## src/rtl/relu_backward_pkg.sv

```systemverilog
// Shared constants for the dense-layer datapath blocks.
package relu_backward_pkg;
   localparam int DENSE_WIDTH = 8;
   localparam int DENSE_DEPTH = 16;
endpackage

```

## src/rtl/mask_fifo.sv

```systemverilog
// One-bit-wide FIFO holding ReLU masks between the forward and backward passes.
module mask_fifo
   import relu_backward_pkg::*;
#(
   parameter int DEPTH = DENSE_DEPTH,
   localparam int AW = $clog2(DEPTH),
   localparam int CW = AW + 1
) (
   input  logic          clk,
   input  logic          rst_n,
   input  logic          clear,
   input  logic          push,
   input  logic          pop,
   input  logic          din,
   output logic          dout,
   output logic          full,
   output logic          empty,
   output logic [CW-1:0] count
);

   logic [DEPTH-1:0] mem;
   logic [AW-1:0]    wr_ptr;
   logic [AW-1:0]    rd_ptr;
   logic             push_ok;
   logic             pop_ok;

   assign full    = (count == CW'(DEPTH));
   assign empty   = (count == '0);
   assign push_ok = push && !full;
   assign pop_ok  = pop && !empty;
   assign dout    = mem[rd_ptr];

   // storage is not reset; only the pointers and count define what is valid
   always_ff @(posedge clk) begin
      if (push_ok && !clear) mem[wr_ptr] <= din;
   end

   always_ff @(posedge clk or negedge rst_n) begin
      if (!rst_n) begin
         wr_ptr <= '0;
         rd_ptr <= '0;
         count  <= '0;
      end else if (clear) begin
         wr_ptr <= '0;
         rd_ptr <= '0;
         count  <= '0;
      end else begin
         if (push_ok) wr_ptr <= wr_ptr + 1'b1;
         if (pop_ok)  rd_ptr <= rd_ptr + 1'b1;
         unique case ({push_ok, pop_ok})
            2'b10:   count <= count + 1'b1;
            2'b01:   count <= count - 1'b1;
            default: count <= count;
         endcase
      end
   end

endmodule

```

## src/rtl/relu_backward.sv

```systemverilog
// ReLU backward pass: records forward sign masks, then gates upstream gradients in order.
module relu_backward
   import relu_backward_pkg::*;
#(
   parameter int WIDTH = DENSE_WIDTH,
   parameter int DEPTH = DENSE_DEPTH
) (
   input  logic                        clk,
   input  logic                        rst_n,
   input  logic                        clear,
   input  logic                        fwd_valid,
   output logic                        fwd_ready,
   input  logic signed [4*WIDTH-1:0]   fwd_data,
   input  logic                        grad_in_valid,
   output logic                        grad_in_ready,
   input  logic signed [2*WIDTH-1:0]   grad_in,
   output logic                        grad_out_valid,
   input  logic                        grad_out_ready,
   output logic signed [2*WIDTH-1:0]   grad_out,
   output logic [$clog2(DEPTH):0]      mask_count
);

   logic full;
   logic empty;
   logic push;
   logic pop;
   logic fwd_pos;
   logic mask_bit;

   // strictly positive: sign bit clear and not zero
   assign fwd_pos = !fwd_data[4*WIDTH-1] && (fwd_data != '0);

   assign fwd_ready     = rst_n && !full && !clear;
   assign grad_in_ready = rst_n && !empty && (!grad_out_valid || grad_out_ready) && !clear;
   assign push          = fwd_valid && fwd_ready;
   assign pop           = grad_in_valid && grad_in_ready;

   mask_fifo #(.DEPTH(DEPTH)) u_mask_fifo (
      .clk   (clk),
      .rst_n (rst_n),
      .clear (clear),
      .push  (push),
      .pop   (pop),
      .din   (fwd_pos),
      .dout  (mask_bit),
      .full  (full),
      .empty (empty),
      .count (mask_count)
   );

   always_ff @(posedge clk or negedge rst_n) begin
      if (!rst_n) begin
         grad_out_valid <= 1'b0;
         grad_out       <= '0;
      end else if (clear) begin
         grad_out_valid <= 1'b0;
         grad_out       <= '0;
      end else if (pop) begin
         grad_out_valid <= 1'b1;
         grad_out       <= mask_bit ? grad_in : '0;
      end else if (grad_out_ready) begin
         grad_out_valid <= 1'b0;
      end
   end

endmodule

```

## config.mk

```make
export PLATFORM = asap7
export DESIGN_NAME = relu_backward
export DESIGN_NICKNAME = d
export VERILOG_FILES = /design/src/rtl/relu_backward_pkg.sv /design/src/rtl/mask_fifo.sv /design/src/rtl/relu_backward.sv
export SDC_FILE = /design/constraint.sdc
export NUM_CORES = 1
export LEC_CHECK = 0
export ABC_AREA = 1
export BUFFER_PORTS_ARGS = -buffer_cell BUFx4_ASAP7_75t_R
export CAP_MARGIN = 20
export CORE_ASPECT_RATIO = 0.5
export CORE_MARGIN = 3
export CORE_UTILIZATION = 30
export CORNER = WC
export DETAILED_ROUTE_END_ITERATION = 10
export GPL_TIMING_DRIVEN = 1
export HOLD_SLACK_MARGIN = 15.0
export PLACE_DENSITY_LB_ADDON = 0.25
export SLEW_MARGIN = 20
export SYNTH_ARGS = -nofsm -noshare
export SYNTH_HDL_FRONTEND = slang
export SYNTH_SLANG_ARGS = --single-unit
```

## constraint.sdc

```tcl
# times in ps, capacitances in fF
create_clock -name clk -period 550 [get_ports clk]
set_input_delay 27.5 -clock clk [delete_from_list [all_inputs] [get_ports clk]]
set_output_delay 27.5 -clock clk [all_outputs]
set_load 1 [all_outputs]
```

## asap7_excerpts/config.mk

```make
# Some lines of asap7/config.mk
# The design's config.mk overrides what is set with ?=.
export DONT_USE_CELLS          = *x1p*_ASAP7* *xp*_ASAP7*
export DONT_USE_CELLS          += SDF* ICG*
export IO_PLACER_H             ?= M4
export IO_PLACER_V             ?= M5
export PLACE_DENSITY ?= 0.60
export MIN_ROUTING_LAYER       ?= M2
export MIN_CLK_ROUTING_LAYER   ?= M4
export MAX_ROUTING_LAYER       ?= M7
```

## asap7_excerpts/tech.lef

```lef
# Some lines of asap7/lef/asap7_tech_1x_201209.lef
LAYER M1
  TYPE ROUTING ;
  DIRECTION VERTICAL ;
  PITCH 0.036 ;
  WIDTH 0.018 ;
END M1
LAYER M2
  TYPE ROUTING ;
  DIRECTION HORIZONTAL ;
  WIDTH 0.018 ;
  PITCH 0.045 0.036 ;
END M2
LAYER M3
  TYPE ROUTING ;
  DIRECTION VERTICAL ;
  PITCH 0.036 ;
  WIDTH 0.018 ;
END M3
LAYER M4
  TYPE ROUTING ;
  DIRECTION HORIZONTAL ;
  PITCH 0.048 ;
  WIDTH 0.024 ;
END M4
LAYER M5
  TYPE ROUTING ;
  DIRECTION VERTICAL ;
  PITCH 0.048 ;
  WIDTH 0.024 ;
END M5
LAYER M6
  TYPE ROUTING ;
  DIRECTION HORIZONTAL ;
  PITCH 0.064 ;
  WIDTH 0.032 ;
END M6
LAYER M7
  TYPE ROUTING ;
  DIRECTION VERTICAL ;
  PITCH 0.064 ;
  WIDTH 0.032 ;
  TYPE ROUTING ;
  DIRECTION VERTICAL ;
END M7
# Some lines of asap7/lef/asap7sc7p5t_28_R_1x_220121a.lef
SITE asap7sc7p5t
  CLASS CORE ;
  SIZE 0.054 BY 0.270 ;
END asap7sc7p5t
```

## asap7_excerpts/setRC.tcl

```tcl
# Some lines of asap7/setRC.tcl
# kohm/um and fF/um, for estimates until the routed wires are extracted.
set_layer_rc -layer M2 -resistance 4.62311E-02 -capacitance 1.84542E-01
set_layer_rc -layer M3 -resistance 3.63251E-02 -capacitance 1.53955E-01
set_layer_rc -layer M4 -resistance 2.03083E-02 -capacitance 1.89434E-01
set_layer_rc -layer M5 -resistance 1.93005E-02 -capacitance 1.71593E-01
set_layer_rc -layer M6 -resistance 1.18619E-02 -capacitance 1.76146E-01
set_layer_rc -layer M7 -resistance 1.25311E-02 -capacitance 1.47030E-01
set_wire_rc -signal -resistance 3.23151E-02 -capacitance 1.73323E-01
set_wire_rc -clock -resistance 5.13971E-02 -capacitance 1.44549E-01
```

## asap7_excerpts/cells.lib

```liberty
/* An excerpt, not the whole library; the values are those that the flow read. It holds, for a
   selection of cell families, the type with the most total area after synthesis (run 1). Some cells
   of the worst setup path after layout (run 1) are included. Some of that path's arcs have their
   delay table, in full. The other tables are samples, cut to their first index points. Units and
   nominal conditions, the same in each file, are given once. Everything else is left out. */
/* asap7/lib/NLDM/asap7sc7p5t_INVBUF_RVT_SS_nldm_220122.lib.gz */
library (asap7sc7p5t_INVBUF_RVT_SS_nldm_211120) {
  delay_model : table_lookup;
  capacitive_load_unit (1,ff);
  leakage_power_unit : "1pW";
  time_unit : "1ps";
  voltage_unit : "1V";
  nom_temperature : 100;
  nom_voltage : 0.63;
  operating_conditions (PVT_0P63V_100C) {
    process : 1;
    temperature : 100;
    voltage : 0.63;
  }
  lu_table_template (delay_template_7x7_x1) {
    variable_1 : input_net_transition;
    variable_2 : total_output_net_capacitance;
  }
  cell (INVx1_ASAP7_75t_R) {
    area : 0.04374;
    pin (Y) {
      direction : output;
      function : "!A";
      timing () {
        related_pin : "A";
        timing_sense : negative_unate;
        timing_type : combinational;
        cell_fall (delay_template_7x7_x1) {
          index_1 ("5, 10, 20, 40, 80, 160, 320");
          index_2 ("0.72, 1.44, 2.88, 5.76, 11.52, 23.04, 46.08");
          values ( \
            "8.10077, 11.6397, 18.61, 32.5206, 60.4052, 116.053, 227.272", \
            "10.0385, 13.475, 20.5114, 34.4091, 62.2385, 117.783, 229.035", \
            "13.3213, 17.2632, 24.2587, 38.2193, 66.037, 121.527, 232.688", \
            "17.9629, 23.5335, 31.9242, 45.8725, 73.6283, 129.002, 240.03", \
            "24.2246, 32.2549, 44.0278, 61.344, 89.3587, 144.255, 254.776", \
            "32.7812, 43.8698, 60.0924, 84.6722, 119.795, 176.055, 286.655", \
            "43.8774, 59.4999, 82.2933, 116.631, 166.354, 236.966, 349.355" \
          );
        }
      }
    }
    pin (A) {
      direction : input;
      capacitance : 0.578766;
    }
  }
}
/* asap7/lib/NLDM/asap7sc7p5t_OA_RVT_SS_nldm_211120.lib.gz */
library (asap7sc7p5t_OA_RVT_SS_nldm_211120) {
  cell (OAI21x1_ASAP7_75t_R) {
    area : 0.11664;
    leakage_power () {
      value : 1909.21;
    }
    pin (Y) {
      direction : output;
      function : "(!A1 * !A2) + (!B)";
    }
    pin (A1) {
      direction : input;
      capacitance : 1.02824;
    }
    pin (A2) {
      direction : input;
      capacitance : 0.874367;
    }
    pin (B) {
      direction : input;
      capacitance : 1.16756;
    }
  }
}
/* asap7/lib/NLDM/asap7sc7p5t_SEQ_RVT_SS_nldm_220123.lib */
library (asap7sc7p5t_SEQ_RVT_SS_nldm_220123) {
  lu_table_template (delay_template_7x7) {
    variable_1 : input_net_transition;
    variable_2 : total_output_net_capacitance;
  }
  power_lut_template (passive_power_template_7x1) {
    variable_1 : input_transition_time;
  }
  cell (DFFASRHQNx1_ASAP7_75t_R) {
    area : 0.37908;
    leakage_power () {
      value : 4004.39;
    }
    pin (QN) {
      direction : output;
      function : "IQN";
      timing () {
        related_pin : "CLK";
        timing_sense : non_unate;
        timing_type : rising_edge;
        cell_fall (delay_template_7x7) {
          index_1 ("5, 10, 20, 40, 80, 160, 320");
          index_2 ("0.72, 1.44, 2.88, 5.76, 11.52, 23.04, 46.08");
          values ( \
            "80.3453, 89.6984, 103.894, 124.444, 157.11, 215.258, 327.35", \
            "82.1774, 91.5516, 105.75, 126.286, 158.988, 217.08, 329.112", \
            "85.879, 95.2297, 109.433, 129.978, 162.66, 220.817, 332.963", \
            "92.7843, 102.134, 116.347, 136.878, 169.595, 227.733, 339.94", \
            "103.8, 113.186, 127.4, 147.952, 180.674, 238.76, 350.848", \
            "119.48, 128.851, 143.06, 163.615, 196.357, 254.443, 366.515", \
            "141.763, 151.05, 165.217, 185.76, 218.484, 276.574, 388.898" \
          );
        }
      }
    }
    pin (CLK) {
      direction : input;
      capacitance : 0.433982;
      internal_power () {
        when : "(!D * !RESETN * !SETN * !QN)";
        rise_power (passive_power_template_7x1) {
          index_1 ("5, 10, 20");
          values ( \
            "0.212268, 0.210696, 0.208206" \
          );
        }
      }
    }
    pin (D) {
      direction : input;
      capacitance : 0.527811;
    }
    pin (RESETN) {
      direction : input;
      capacitance : 0.704025;
    }
    pin (SETN) {
      direction : input;
      capacitance : 1.02641;
    }
    ff (IQN,IQNN) {
      clear : "!SETN";
      clocked_on : "CLK";
      next_state : "!D";
      preset : "!RESETN";
    }
  }
}
/* asap7/lib/NLDM/asap7sc7p5t_SIMPLE_RVT_SS_nldm_211120.lib.gz */
library (asap7sc7p5t_SIMPLE_RVT_SS_nldm_211120) {
  lu_table_template (delay_template_7x7_x1) {
    variable_1 : input_net_transition;
    variable_2 : total_output_net_capacitance;
  }
  power_lut_template (power_template_7x7_x1) {
    variable_1 : input_transition_time;
    variable_2 : total_output_net_capacitance;
  }
  cell (NAND2x1_ASAP7_75t_R) {
    area : 0.08748;
    leakage_power () {
      value : 1019.9;
    }
    pin (Y) {
      direction : output;
      function : "(!A) + (!B)";
      internal_power () {
        related_pin : "B";
        rise_power (power_template_7x7_x1) {
          index_1 ("5, 10");
          index_2 ("0.72, 1.44");
          values ( \
            "0.154834, 0.159677", \
            "0.148475, 0.154539" \
          );
        }
      }
    }
    pin (A) {
      direction : input;
      capacitance : 0.924899;
    }
    pin (B) {
      direction : input;
      capacitance : 0.924444;
    }
  }
  cell (NAND2x2_ASAP7_75t_R) {
    area : 0.1458;
    pin (Y) {
      direction : output;
      function : "(!A) + (!B)";
      timing () {
        related_pin : "A";
        timing_sense : negative_unate;
        timing_type : combinational;
        cell_fall (delay_template_7x7_x1) {
          index_1 ("5, 10, 20, 40, 80, 160, 320");
          index_2 ("1.44, 2.88, 5.76, 11.52, 23.04, 46.08, 92.16");
          values ( \
            "10.3415, 13.5526, 19.9068, 32.5684, 57.8517, 108.4, 209.45", \
            "11.9197, 15.1628, 21.5337, 34.2076, 59.4961, 110.036, 211.097", \
            "14.4931, 17.9546, 24.353, 37.0428, 62.3355, 112.922, 213.964", \
            "18.0877, 22.2711, 29.5477, 42.3954, 67.8108, 118.334, 219.322", \
            "22.9801, 28.4405, 37.457, 52.4143, 78.4408, 128.846, 230.238", \
            "28.4768, 36.2858, 48.2691, 67.5637, 97.9815, 150.687, 251.594", \
            "33.2281, 44.5056, 62.0532, 88.3491, 127.489, 189.417, 294.918" \
          );
        }
      }
    }
    pin (A) {
      direction : input;
      capacitance : 1.79122;
    }
    pin (B) {
      direction : input;
      capacitance : 1.91095;
    }
  }
}
```

; ---- After elaboration in Yosys (flattened, before gate mapping)
; Cells that the tools add are included.
[op_classes]
n_eq_ne = 3
order_cmp = 3
addsub = 4
n_reduce_logical = 25
n_mux = 17
[ops]
columns = operator, count
row1 = 16-bit two-way mux, 3
row2 = 32-bit nonzero test, 1
row3 = 16-bit bitwise mux, 1
row4 = 4-bit two-way mux, 4
row5 = 1-bit logical AND, 12
row6 = "4-bit by 5-bit < comparator with 1-bit output, second input constant", 2
row7 = 5-bit one-hot mux with 2 select lines, 1
row8 = "4-bit by 1-bit adder with 4-bit output, second input constant", 2
row9 = 2-bit nonzero test, 3
row10 = 3-bit nonzero test, 2
row11 = "5-bit by 1-bit adder with 5-bit output, second input constant", 1
row12 = "5-bit == test, second input constant", 1
row13 = 1-bit zero test, 5
row14 = 5-bit zero test, 1
row15 = 1-bit two-way mux, 5
row16 = 5-bit two-way mux, 1
row17 = "5-bit by 1-bit subtractor with 5-bit output, second input constant", 1
row18 = 1-bit binary-select mux with 4-bit select, 1
row19 = 1-bit demux with 4-bit select, 1
row20 = "4-bit by 1-bit >= comparator with 1-bit output, second input constant", 1
row21 = "2-bit by 1-bit == test with 1-bit output, second input constant", 1
row22 = "2-bit == test, second input constant", 1
row23 = 1-bit logical OR, 1
[totals]
inputBits = 54
ff_bits = 46
out_inout_bits = 24

; ---- Logic depth before layout (Yosys ltp)
; Gate-level depths: netlist (run 1).
[depth]
ltp_word = 10
mapped_depth = 12
ltp_nobuf = 12

; ---- Cells and area by module
; Synthesis (run 1) repeated with hierarchy kept, for this count alone.
[hier_totals]
cells_unflattened = 368
hier_area_um2 = 45.956
[by_module_without_submodules]
columns = module, cells_each, instances, area_each_um2
row1 = mask_fifo, 222, 1, 26.579
row2 = relu_backward, 146, 1, 19.377

; ---- Worst setup path after synthesis (run 1)
; Ideal clock, no wire load.
[synth_path]
path_type = reg-to-reg
start = register u_mask_fifo.count[2]
end = register u_mask_fifo.count[3]
n_path_buf = 0
path_stages_with_launch = 11
synth_period_minus_slack_ps = 579.8
required_time_ps = 507.8
setup_ps = 42.2
path_slack_ps = -29.8
t_arrival_ps = 537.6
path_cell_list = DFFASRHQNx1 -> NAND2x2 -> NOR2x2 -> AOI211x1 -> NAND2x2 -> FAx1 -> INVx1 -> FAx1 -> XNOR2x2 -> XOR2x2 -> OAI22x1
[synth_via]
elab_chain_len = 10
elab_cells_between_ends = 20
cone_classes = add/sub (2) / eq/ne (3) / mux (2) / reduce/logical (13)
[synth_lines]
columns = element, line_no
row1 = "start, declared", mask_fifo.sv:18  ; output logic [CW-1:0] count
row2 = "start signal, assigned", mask_fifo.sv:51  ; 2'b10: count <= count + 1'b1;
row3 = "start signal, assigned", mask_fifo.sv:52  ; 2'b01: count <= count - 1'b1;
row4 = "start signal, assigned", mask_fifo.sv:53  ; default: count <= count;
row5 = 5-bit zero test, mask_fifo.sv:28  ; assign empty = (count == '0);
row6 = 1-bit zero test, "mask_fifo.sv:30, relu_backward.sv:34"
row7 = 1-bit logical AND (3 in series), relu_backward.sv:34  ; assign grad_in_ready = rst_n && !empty && (!grad_out_valid || grad_out_ready) && !clear;
row8 = 1-bit logical AND, relu_backward.sv:36  ; assign pop = grad_in_valid && grad_in_ready;
row9 = 1-bit logical AND, mask_fifo.sv:30  ; assign pop_ok = pop && !empty;
row10 = 2-bit by 1-bit == test with 1-bit output or 2-bit == test (tied branches), mask_fifo.sv:50  ; unique case ({push_ok, pop_ok})
row11 = 5-bit one-hot mux with 2 select lines, mask_fifo.sv:50
row12 = 5-bit two-way mux, mask_fifo.sv:43  ; end else if (clear) begin
; Several ways; a longest one is shown, not always the timed one.
; A chain may end at the register's enable or synchronous reset.

; ---- Worst setup path after layout (run 1)
[layout_path]
start = register u_mask_fifo.count[3]
end = register u_mask_fifo.count[3]
; The elaborated chain is that of the path after synthesis.

; ---- Cells and area after synthesis (run 1), for the excerpt's cell types
[synth_cells_by_type]
columns = cell, count, area_um2
row1 = DFFASRHQNx1, 30, 11.372
row2 = NAND2x1, 60, 5.249
row3 = OAI21x1, 37, 4.316
row4 = INVx1, 38, 1.662
row5 = NAND2x2, 3, 0.437
row6 = other types (24), 129, 16.213
row7 = all cells, 297, 39.249

; ---- Slew, load and delay along the final worst setup path (run 1)
; Loads are pin plus wire capacitance. Wire resistance can move a delay away from a plain table lookup.
[layout_launch]
path_type = reg-to-reg
launch_clk_at_ps = 83.4
[layout_arcs]
columns = cell, arc, edge_in_out, wire_delay_in_ps, input_transition_ps, load_cap_fF, arc_delay_ps, t_out_ps
row1 = DFFASRHQNx1, CLK->QN, rise->fall, 0.0, 40.4, 2.38, 111.5, 194.8
row2 = NAND2x2, A->Y, fall->rise, 0.2, 55.6, 2.81, 36.5, 231.5
row3 = NOR2x2, A->Y, rise->fall, 0.2, 39.7, 3.72, 30.2, 261.9
row4 = AOI211x1, A1->Y, fall->rise, 0.3, 31.3, 2.61, 43.4, 305.7
row5 = NAND2x2, A->Y, rise->fall, 0.2, 73.6, 2.08, 24.5, 330.3
row6 = FAx1, CI->CON, fall->rise, 0.2, 23.2, 1.70, 45.8, 376.3
row7 = INVx1, A->Y, rise->fall, 0.1, 78.6, 2.04, 36.8, 413.2
row8 = FAx1, CI->CON, fall->rise, 0.1, 40.3, 0.93, 40.9, 454.3
row9 = XNOR2x2, B->Y, rise->fall, 0.1, 61.9, 0.97, 63.7, 518.1
row10 = XOR2x2, B->Y, fall->fall, 0.1, 16.2, 1.18, 41.8, 560.0
row11 = OAI22x1, A2->Y, fall->rise, 0.1, 17.2, 0.64, 18.3, 578.4
[layout_path_end]
t_arrival_ps = 578.5
required_time_ps = 606.8
path_slack_ps = 28.3

==> summary.md, run 1 <==
| Metric | Value |
|---|---|
| DP Worst Slack | `between 20 and 30 ps` |
| Mapped Avg Cell Area | `between 0.1 and 0.15 um^2` |
| # nets final | `510` |
| Yosys reg bits | `46` |
| Diodes inserted | `0` |
| Post-DRT Antenna Nets | `0` |
| DRT iter0 DRCs | `50` |
| Relative slew slack | `33.90%` |
| Most common cell after layout, fill and taps aside | `BUFx4` |
| Post-synth top area cell | `DFFASRHQNx1` |
| Fin Setup TNS | `0 ps` |
| CP Class | `reg -> reg` |
| Clk pin slew, worst setup/hold paths | `40 ps` |
| Placed cell areas | `50.08 um^2` |
| Run status | `finished, final reports clean` |
| Vias in the first global route | `between 3k and 4k` |
| TritonCTS buffer count | `5` |
| Critical Path Source Type | `flop` |
| Final hold violations | `0` |
| Post-Syn Area | `39.25 um^2` |
| Slowest CP cell | `DFFASRHQNx1` |
| Core ar. | `126.4 um^2` |
| Total wire length | `979 um` |
| Final Setup Violations | `0` |
| Slew @ Worst Pin | `211.5 ps` |
| Routed length per instance | `1.908 um` |
| Commonest non-fill, non-tap cells in the layout | `BUFx4, NAND2x1, BUFx2` |
| Crit path largest cell delay | `111 ps` |
| Row cnt | `29` |
| GRT Total Usage | `3.823%` |
| Sequential fraction of the synthesis area | `40.86%` |
| Tot Pwr | `0.1410 mW` |
| Largest net degree at the start of global routing | `31` |
| Setup WS post-layout | `28.35 ps` |
| Layout cell share with drive strength beyond 1 | `about a third` |
| Synthesis-to-finish area growth | `37.30%` |
| Finished Core Util | `42.62%` |
| Cells after synthesis | `297` |
| Vias per cell | `5.971` |
| CP arrival | `578 ps` |
| CTS sink cnt | `46` |
| Die area | `312.4 um^2` |
| Max Fclk | `1.917 GHz` |
| Clock root cell | `BUFx4` |
| Slew Viols, Final | `0` |
| First-pass GRT wire length | `1.528 mm` |
| Worst skew pair latency | `83 ps` |
| GRT overflow | `0` |
| CTS tree | `done` |
| CTS H-tree lvls | `2` |
| Top Ports | `78` |
| CTS resizes | `0` |
| Critical Path RT | `607 ps` |
| Final Non-Filler Cells | `between 500 and 600` |
| Post-CTS Setup Repair Bufs | `0` |
| Post-Layout Inst Area | `53.89 um^2` |
| Max Cap Viol | `0` |
| Synth top area share | `28.97%` |
| HP Class | `in -> reg` |
| Skew final | `5.319 ps` |
| Tmin final | `roughly 520 ps` |
| RSZ-0062 raised after global routing | `no` |
| Leak pwr | `around 670 nW` |
| Number of distinct library cells after synthesis | `29` |
| Final period utilization | `94.85%` |
| Hold Path Origin | `grad_in_valid` |
| Critical Path Sink Type | `flop` |
| Max VDD drop | `approximately 890 uV` |
| Die Ht | `14.09 um` |
| First-pass DRT Iterations | `3` |
| Crit path max fanout | `4` |
| DR DRC count | `0` |
| Input/output buffers | `77` |
| Die W | `22.18 um` |
| Global placement routability congestion | `0.5378` |
| Crit path launch | `u_mask_fifo.count[3]` |
| Ys Warns | `1` |
| HPWL reported at the end of detailed placement | `793.4 um` |
| Via count | `3063` |
| Clock Path Buffers | `2` |
| Crit-path cells | `NAND2x2 > NOR2x2 > AOI211x1 > NAND2x2 > FAx1 > INVx1 > FAx1 > XNOR2x2 > XOR2x2 > OAI22x1` |
| Synth area leaders | `DFFASRHQNx1, NAND2x1, DFFHQNx1, OAI21x1, AO21x1` |
| WHS | `24.20 ps` |
| Reg2reg start | `u_mask_fifo.count[3]` |
| Starting Density | `31.05%` |
| Power Dens Cells | `roughly 2600 mW/mm^2` |
| Inst Count DP | `about 470` |
[final cells by class]
class                      instances  area (um^2)
multi-input combinational        197        20.05
inverter                          41        1.837
tap                               58        1.691
sequential                        46        16.04
clock inverter                     2       0.1750
clock buffer                       6       0.7144
timing repair buffer             133        12.07
fill                             659        72.54
tie                               30        1.312
[synthesized netlist by cell type]
| master | instances |
|---|---|
| DFFHQNx1 | 16 |
| OAI21x1 | 37 |
| INVx2 | 3 |
| OA21x2 | 1 |
| AND2x2 | 3 |
| NOR2x1 | 10 |
| BUFx6f | 3 |
| XOR2x2 | 3 |
| NOR2x2 | 2 |
| DFFASRHQNx1 | 30 |
| AOI211x1 | 2 |
| INVx1 | 38 |
| BUFx2 | 8 |
| AOI21x1 | 4 |
| BUFx12f | 1 |
| OR4x1 | 9 |
| AO21x2 | 1 |
| OR3x1 | 4 |
| NAND2x1 | 60 |
| FAx1 | 2 |
| NAND2x2 | 3 |
| NAND3x1 | 2 |
| OR2x4 | 1 |
| AO21x1 | 37 |
| AOI221x1 | 1 |
| XNOR2x2 | 1 |
| AND3x1 | 11 |
| OAI22x1 | 3 |
| TIEHIx1 | 1 |
[timing repair]
item | in CTS | in global routing
hold endpoints to repair | 49 | 0
endpoints found under the setup margin | 0 | 0
hold buffers | 40 | 0
[metal layers]
layer,up-vias,part of all wire (%),routed length [um],global-route usage [%]
M1,1244,-,-,-
M2,1604,37,363,7.738
M3,124,43,423,6.992
M4,91,6.7,66,1.221
M5,0,13,125,2.875
M6,0,0,0,0
M7,-,0,0,0
[report_power, final]
part | internal, mW | switching, mW | total, mW
sequential | 0.0577 | 0.00109 | 0.0589
clock | 0.0204 | 0.0270 | 0.0475
combinational | 0.0173 | 0.0168 | 0.0346
[worst max-delay path: cells and delay by family, from the launching register on]
kind / cells / cell delay (ps)
flops: 1 / 111
buf+inv: 1 / 37
xor+xnor: 2 / 106
fa+ha+maj: 2 / 87
simple gates: 3 / 91
compound gates: 2 / 62
[logic make-up (layout without fill, tap and decap cells)]
group / after synthesis / in the layout / share of synthesized area [%]
AOI/OAI and AO/OA: 86 / 86 / 23.48
xor gates and xnor gates: 4 / 4 / 1.634
adders and majority gates: 2 / 2 / 1.040
buffers and inverters: 53 / 182 / 7.949
DFF: 46 / 46 / 40.86
other: 1 / 30 / 0.1114
and+or+nand+nor: 105 / 105 / 24.93
[flip-flops by register name (all words and copies together), names as in the netlist]
name,count
u_mask_fifo.count,5
grad_out_valid,1
u_mask_fifo.rd_ptr,4
u_mask_fifo.mem,16
grad_out,16
u_mask_fifo.wr_ptr,4
[worst paths after layout]
check,cells after the start,slack [ps],endpoint
max,10,28,u_mask_fifo.count[3]
min,4,24,u_mask_fifo.rd_ptr[0]
max reg2reg,10,28,u_mask_fifo.count[3]
min reg2reg,2,93,u_mask_fifo.mem[7]
max in group asynchronous,3,469,grad_out[9]
min in group asynchronous,3,28,u_mask_fifo.count[2]
Note: power is estimated with default switching activity, not from simulation.
==> inputs of run 2 (changes only) <==
Settings changed: BUFFER_PORTS_ARGS -buffer_cell BUFx4_ASAP7_75t_R to not set, DONT_BUFFER_PORTS set to 1.
==> summary.md, run 2 (synthesized netlist as in run 1, its figures left out) <==
| Metric | Value |
|---|---|
| Clk pin slew, worst setup/hold paths | `40 ps (about the same)` |
| Global placement routability congestion | `0.5376 (about the same)` |
| DP Worst Slack | `22.89 ps (-5.357 ps)` |
| Setup WS post-layout | `22.44 ps (-5.911 ps)` |
| DRT iter0 DRCs | `54 (+8.0%)` |
| Clock root cell | `BUFx4` |
| Die area | `312.4 um^2 (unchanged)` |
| First-pass DRT Iterations | `4 (+1)` |
| Leak pwr | `536.0 nW (-20%)` |
| Final hold violations | `0 (unchanged)` |
| Top Ports | `78 (unchanged)` |
| Final Non-Filler Cells | `459 (-11%)` |
| CP arrival | `584 ps (+5 ps)` |
| Worst R2R Setup Slack | `22 ps (-6 ps)` |
| Slew Viols, Final | `0 (unchanged)` |
| Row cnt | `29 (unchanged)` |
| Power Dens Cells | `2716 mW/mm^2 (+3.8%)` |
| CTS sink cnt | `46 (unchanged)` |
| GRT overflow | `0 (unchanged)` |
| DR DRC count | `0 (unchanged)` |
| HP Class | `in -> reg` |
| Total wire length | `974 um (-0.51%)` |
| Via count | `2981 (-2.7%)` |
| Critical Path Sink | `u_mask_fifo.count[3]` |
| Largest net degree at the start of global routing | `31 (unchanged)` |
| Core ar. | `126.4 um^2 (unchanged)` |
| Critical Path Sink Type | `flop` |
| RSZ-0062 raised after global routing | `yes` |
| Die W | `22.18 um (unchanged)` |
| WHS | `17.18 ps (-7.023 ps)` |
| Max Cap Viol | `0 (unchanged)` |
| Post-Layout Inst Area | `47.75 um^2 (-11%)` |
| Hold Path Origin | `grad_in_valid` |
| Most common cell after layout, fill and taps aside | `BUFx2` |
| # nets final | `456 (-11%)` |
| Grt M4 use | `1.619% (+0.40 points)` |
| Starting Density | `31.05% (unchanged)` |
| Reg2reg start | `u_mask_fifo.count[3]` |
| Clock Path Buffers | `2 (unchanged)` |
| Worst R2R Path Depth | `10 (unchanged)` |
| FF-to-FF End | `u_mask_fifo.count[3]` |
| CTS H-tree lvls | `2 (unchanged)` |
| Inst Count DP | `386 (-17%)` |
| Input/output buffers | `0 (-100%)` |
| TritonCTS buffer count | `5 (unchanged)` |
| GR Util M2 | `7.024% (-0.71 points)` |
| Tmin final | `527.6 ps (+5.911 ps)` |
| Crit path launch | `u_mask_fifo.count[3]` |
| CTS tree | `done` |
| Placed cell areas | `42.08 um^2 (-16%)` |
| Fin Setup TNS | `0 ps (unchanged)` |
| CP Class | `reg -> reg` |
| Run status | `finished, final reports clean` |
| HPWL reported at the end of detailed placement | `765.7 um (-3.5%)` |
| M3 Track Usage GR | `7.147% (+0.15 points)` |
| Final Setup Violations | `0 (unchanged)` |
| First-pass GRT wire length | `1.474 mm (-3.5%)` |
| Max Fclk | `1.896 GHz (-1.1%)` |
| Relative slew slack | `34.20% (+0.30 points)` |
| Layout cell share with drive strength beyond 1 | `26.18% (-8.8 points)` |
| Most Crowded Layer GR | `M3` |
| Commonest non-fill, non-tap cells in the layout | `BUFx2, NAND2x1, INVx1` |
| Post-CTS Setup Repair Bufs | `0 (unchanged)` |
| Diodes inserted | `0 (unchanged)` |
| Critical Path RT | `606 ps (about the same)` |
| Crit path max fanout | `4 (unchanged)` |
| Worst skew pair latency | `83 ps (about the same)` |
| Slew @ Worst Pin | `210.6 ps (-0.9650 ps)` |
| Critical Path Source Type | `flop` |
| GRT Total Usage | `3.683% (-0.14 points)` |
| Synthesis-to-finish area growth | `21.66%` |
| Vias in the first global route | `2846 (-6.2%)` |
| Post-DRT Antenna Nets | `0 (unchanged)` |
| Routed length per instance | `2.122 um (+11%)` |
| Skew final | `6.158 ps (+0.8392 ps)` |
| Final period utilization | `95.92% (+1.1 points)` |
| Biggest registers after layout | `grad_out x16, u_mask_fifo.mem x16, u_mask_fifo.count x5` |
| Max VDD drop | `1032 uV (+16%)` |
| Die Ht | `14.09 um (unchanged)` |
| Vias per cell | `6.495 (+8.8%)` |
## run 2: changes by cell type in the layout (fill, tap and decap cells not counted), sizes merged
cell	change
BUF	-52
INV	-2
## run 2: layout make-up
cell class	count	area (um^2)
multi-input combinational	197	20.05
clock buffer	8	0.8311
tap	58	1.691
fill	587	78.67
tie	30	1.312
inverter	41	1.837
sequential	46	16.04
timing repair buffer	79	5.992
## run 2: what timing repair did
action                                  4_1_cts  5_1_grt
endpoints found under the setup margin        0        7
hold endpoints to repair                     69        0
hold buffers                                 63        0
resized for setup                             0        1
## run 2: stage by stage
stage               total power, mW  util [%]
floorplan                   0.07872         -
global placement            0.07946     33.08
detailed placement          0.08018     33.28
CTS                          0.1290     37.57
global route                 0.1343     37.77
finish                       0.1297     37.77
## run 2: worst min path at each step
stage / to / slack, ps / depth (start not counted)
2_1_floorplan: grad_out[0] / -0.7 / 0
3_3_place_gp: u_mask_fifo.count[2] / 1 / 0
3_5_place_dp: u_mask_fifo.count[3] / 1 / 0
4_1_cts: u_mask_fifo.rd_ptr[0] / 16 / 4
5_1_grt: grad_out[2] / 18 / 5
6_report: u_mask_fifo.rd_ptr[0] / 17 / 4
## run 2: critical path: stages, from the launching register on
cell	delay, ps
DFFASRHQNx1	111
NAND2x2	36
NOR2x2	30
AOI211x1	45
NAND2x2	25
FAx1	47
INVx1	38
FAx1	41
XNOR2x2	65
XOR2x2	42
OAI22x1	19
## run 2: power breakdown
group          internal [mW]  leakage [nW]  switching (mW)
registers             0.0578           107         0.00106
clock network         0.0204          13.4          0.0246
logic                0.00983           415          0.0155
total                 0.0880           536          0.0411
## run 2: per-layer routing
layer / part of all wire (%) / up-vias / wire length, um
M2: 34 / 1593 / 330
M7: 0 / - / 0
M6: 0 / 0 / 0
M4: 9.7 / 84 / 94
M3: 46 / 168 / 451
M1: - / 1136 / -
M5: 10 / 0 / 97
==> inputs of run 3 (changes only) <==
Clock period 550 ps to 535 ps, I/O delays scaled along.
==> summary.md, run 3 (synthesized netlist as in run 1, its figures left out) <==
| Metric | Value |
|---|---|
| Diodes inserted | `0 (unchanged)` |
| M3 WL | `454 um (+0.67%)` |
| Starting Density | `31.05% (unchanged)` |
| HPWL reported at the end of detailed placement | `769.8 um (+0.54%)` |
| GRT overflow | `0 (unchanged)` |
| Routed length per instance | `2.141 um (+0.90%)` |
| Crit path max fanout | `4 (unchanged)` |
| Die Ht | `14.09 um (unchanged)` |
| Critical Path RT | `590 ps (-16 ps)` |
| Max Fclk | `1.915 GHz (+1.0%)` |
| Finished Core Util | `37.79% (about the same)` |
| Input/output buffers | `0 (unchanged)` |
| Commonest non-fill, non-tap cells in the layout | `BUFx2, NAND2x1, INVx1` |
| Critical Path Sink Type | `flop` |
| First-pass DRT Iterations | `3 (-1)` |
| # nets final | `458 (+0.44%)` |
| CP arrival | `578 ps (-6 ps)` |
| Via count | `2977 (-0.13%)` |
| Slew @ Worst Pin | `215.9 ps (+5.296 ps)` |
| Core ar. | `126.4 um^2 (unchanged)` |
| TritonCTS buffer count | `5 (unchanged)` |
| Post-DRT Antenna Nets | `0 (unchanged)` |
| Leak pwr | `531.6 nW (-0.83%)` |
| WL M2 | `351 um (+6.4%)` |
| WHS | `16.63 ps (-0.5433 ps)` |
| Synthesis-to-finish area growth | `21.73% (about the same)` |
| Switching Fraction | `32.40% (+0.67 points)` |
| Global placement routability congestion | `0.5443 (+1.2%)` |
| Slew Viols, Final | `0 (unchanged)` |
| Int Pwr | `0.08727 mW (-0.82%)` |
| Total wire length | `987 um (+1.3%)` |
| GRT Total Usage | `3.751% (+0.068 points)` |
| Combinational group share of total power | `20.6% (+0.7 points)` |
| HP Class | `in -> reg` |
| Final hold violations | `0 (unchanged)` |
| Worst skew pair latency | `83 ps (about the same)` |
| RSZ-0062 raised after global routing | `yes` |
| Die area | `312.4 um^2 (unchanged)` |
| Final Setup Violations | `0 (unchanged)` |
| Vias per cell | `6.458 (-0.57%)` |
| CP Class | `reg -> reg` |
| Top Ports | `78 (unchanged)` |
| Clock root cell | `BUFx4` |
| Final period utilization | `97.63% (+1.7 points)` |
| Post-Layout Inst Area | `47.78 um^2 (about the same)` |
| Vias in the first global route | `2893 (+1.7%)` |
| Power Dens Cells | `2718 mW/mm^2 (about the same)` |
| Largest net degree at the start of global routing | `31 (unchanged)` |
| Layout cell share with drive strength beyond 1 | `26.55% (+0.37 points)` |
| Clock Path Buffers | `2 (unchanged)` |
| NetSw | `0.04208 mW (+2.3%)` |
| DRT iter0 DRCs | `46 (-15%)` |
| CTS tree | `done` |
| CTS sink cnt | `46 (unchanged)` |
| Clk pin slew, worst setup/hold paths | `38 ps (-2 ps)` |
| Relative slew slack | `32.55% (-1.7 points)` |
| Max Cap Viol | `0 (unchanged)` |
| DR DRC count | `0 (unchanged)` |
| Flop pwr share | `46.7% (+1.3 points)` |
| Placed cell areas | `42.05 um^2 (about the same)` |
| Die W | `22.18 um (unchanged)` |
| CTS H-tree lvls | `2 (unchanged)` |
| First-pass GRT wire length | `1.501 mm (+1.8%)` |
| Clock power share | `32.7% (-2.0 points)` |
| Most common cell after layout, fill and taps aside | `BUFx2` |
| Row cnt | `29 (unchanged)` |
| Critical Path Source Type | `flop` |
| Max VDD drop | `871.8 uV (-16%)` |
| M4 wire length | `83 um (-12%)` |
| Run status | `finished, final reports clean` |
| Biggest registers after layout | `grad_out x16, u_mask_fifo.mem x16, u_mask_fifo.count x5` |
| Skew final | `5.474 ps (-0.6838 ps)` |
| Tmin final | `522.3 ps (-5.254 ps)` |
-- run 3: changes by cell type in the layout (fill, tap and decap cells not counted), sizes merged --
cell and delta:
BUF +2
-- run 3: per-stage QoR --
step / instances / TNS, ps / setup WS [ps] / total power [mW]
after global placement: 384 / 0 / 20.83 / 0.08166
after CTS: 457 / 0 / 0.2540 / 0.1294
after detailed placement: 386 / 0 / 12.94 / 0.08235
after global routing: 461 / -13.21 / -11.54 / 0.1351
after floorplan: 326 / -36.34 / -36.34 / 0.08092
final: 461 / 0 / 12.69 / 0.1299
-- run 3: what timing repair did --
item / 4_1_cts / 5_1_grt
setup buffers: 0 / 2
gates resized for setup: 0 / 2
hold buffers: 63 / 0
setup endpoints to repair: 0 / 12
endpoints found under the hold margin: 76 / 0
-- run 3: worst max-delay path: stages (launching register included) --
cell         delay, ps
DFFASRHQNx1        112
NAND2x2             35
NOR2x2              30
AOI211x1            43
NAND2x2             26
FAx1                47
INVx1               37
FAx1                41
XNOR2x2             64
XOR2x2              42
OAI22x1             19
-- run 3: final cells by class --
type	count	area, um^2
tie cells	30	1.312
multi-input cells	197	20.05
well taps	58	1.691
flip-flops and latches	46	16.04
repair buffers	81	6.124
fillers	633	78.64
inverters	41	1.837
clock buffers	8	0.7290
-- run 3: final timing paths --
check	start	to	slack (ps)	cells after the start
worst min-delay path	grad_in_valid	u_mask_fifo.rd_ptr[0]	17	4
worst max register to register	u_mask_fifo.count[2]	u_mask_fifo.count[3]	13	10
max in group asynchronous	rst_n	grad_out[7]	459	3
min in group asynchronous	rst_n	u_mask_fifo.count[1]	18	3
worst min register to register	u_mask_fifo.mem[3]	u_mask_fifo.mem[3]	94	2
worst max-delay path	u_mask_fifo.count[2]	u_mask_fifo.count[3]	13	10
-- run 3: per-layer routing --
metal	vias to the layer above	GRT usage (%)	part of all wire, %
M7	-	0	0
M1	1140	-	-
M4	82	1.320	8.4
M3	170	7.012	46
M5	0	2.382	9.9
M2	1585	7.685	36
M6	0	0	0
-- run 3: power by group through the flow --
stage | registers (mW) | logic, mW | clock network (mW)
after floorplan | 0.0627 | 0.0182 | 0
after global placement | 0.0627 | 0.0190 | 0
after detailed placement | 0.0627 | 0.0196 | 0
after CTS | 0.0607 | 0.0254 | 0.0433
after global routing | 0.0608 | 0.0286 | 0.0458
final | 0.0607 | 0.0268 | 0.0424
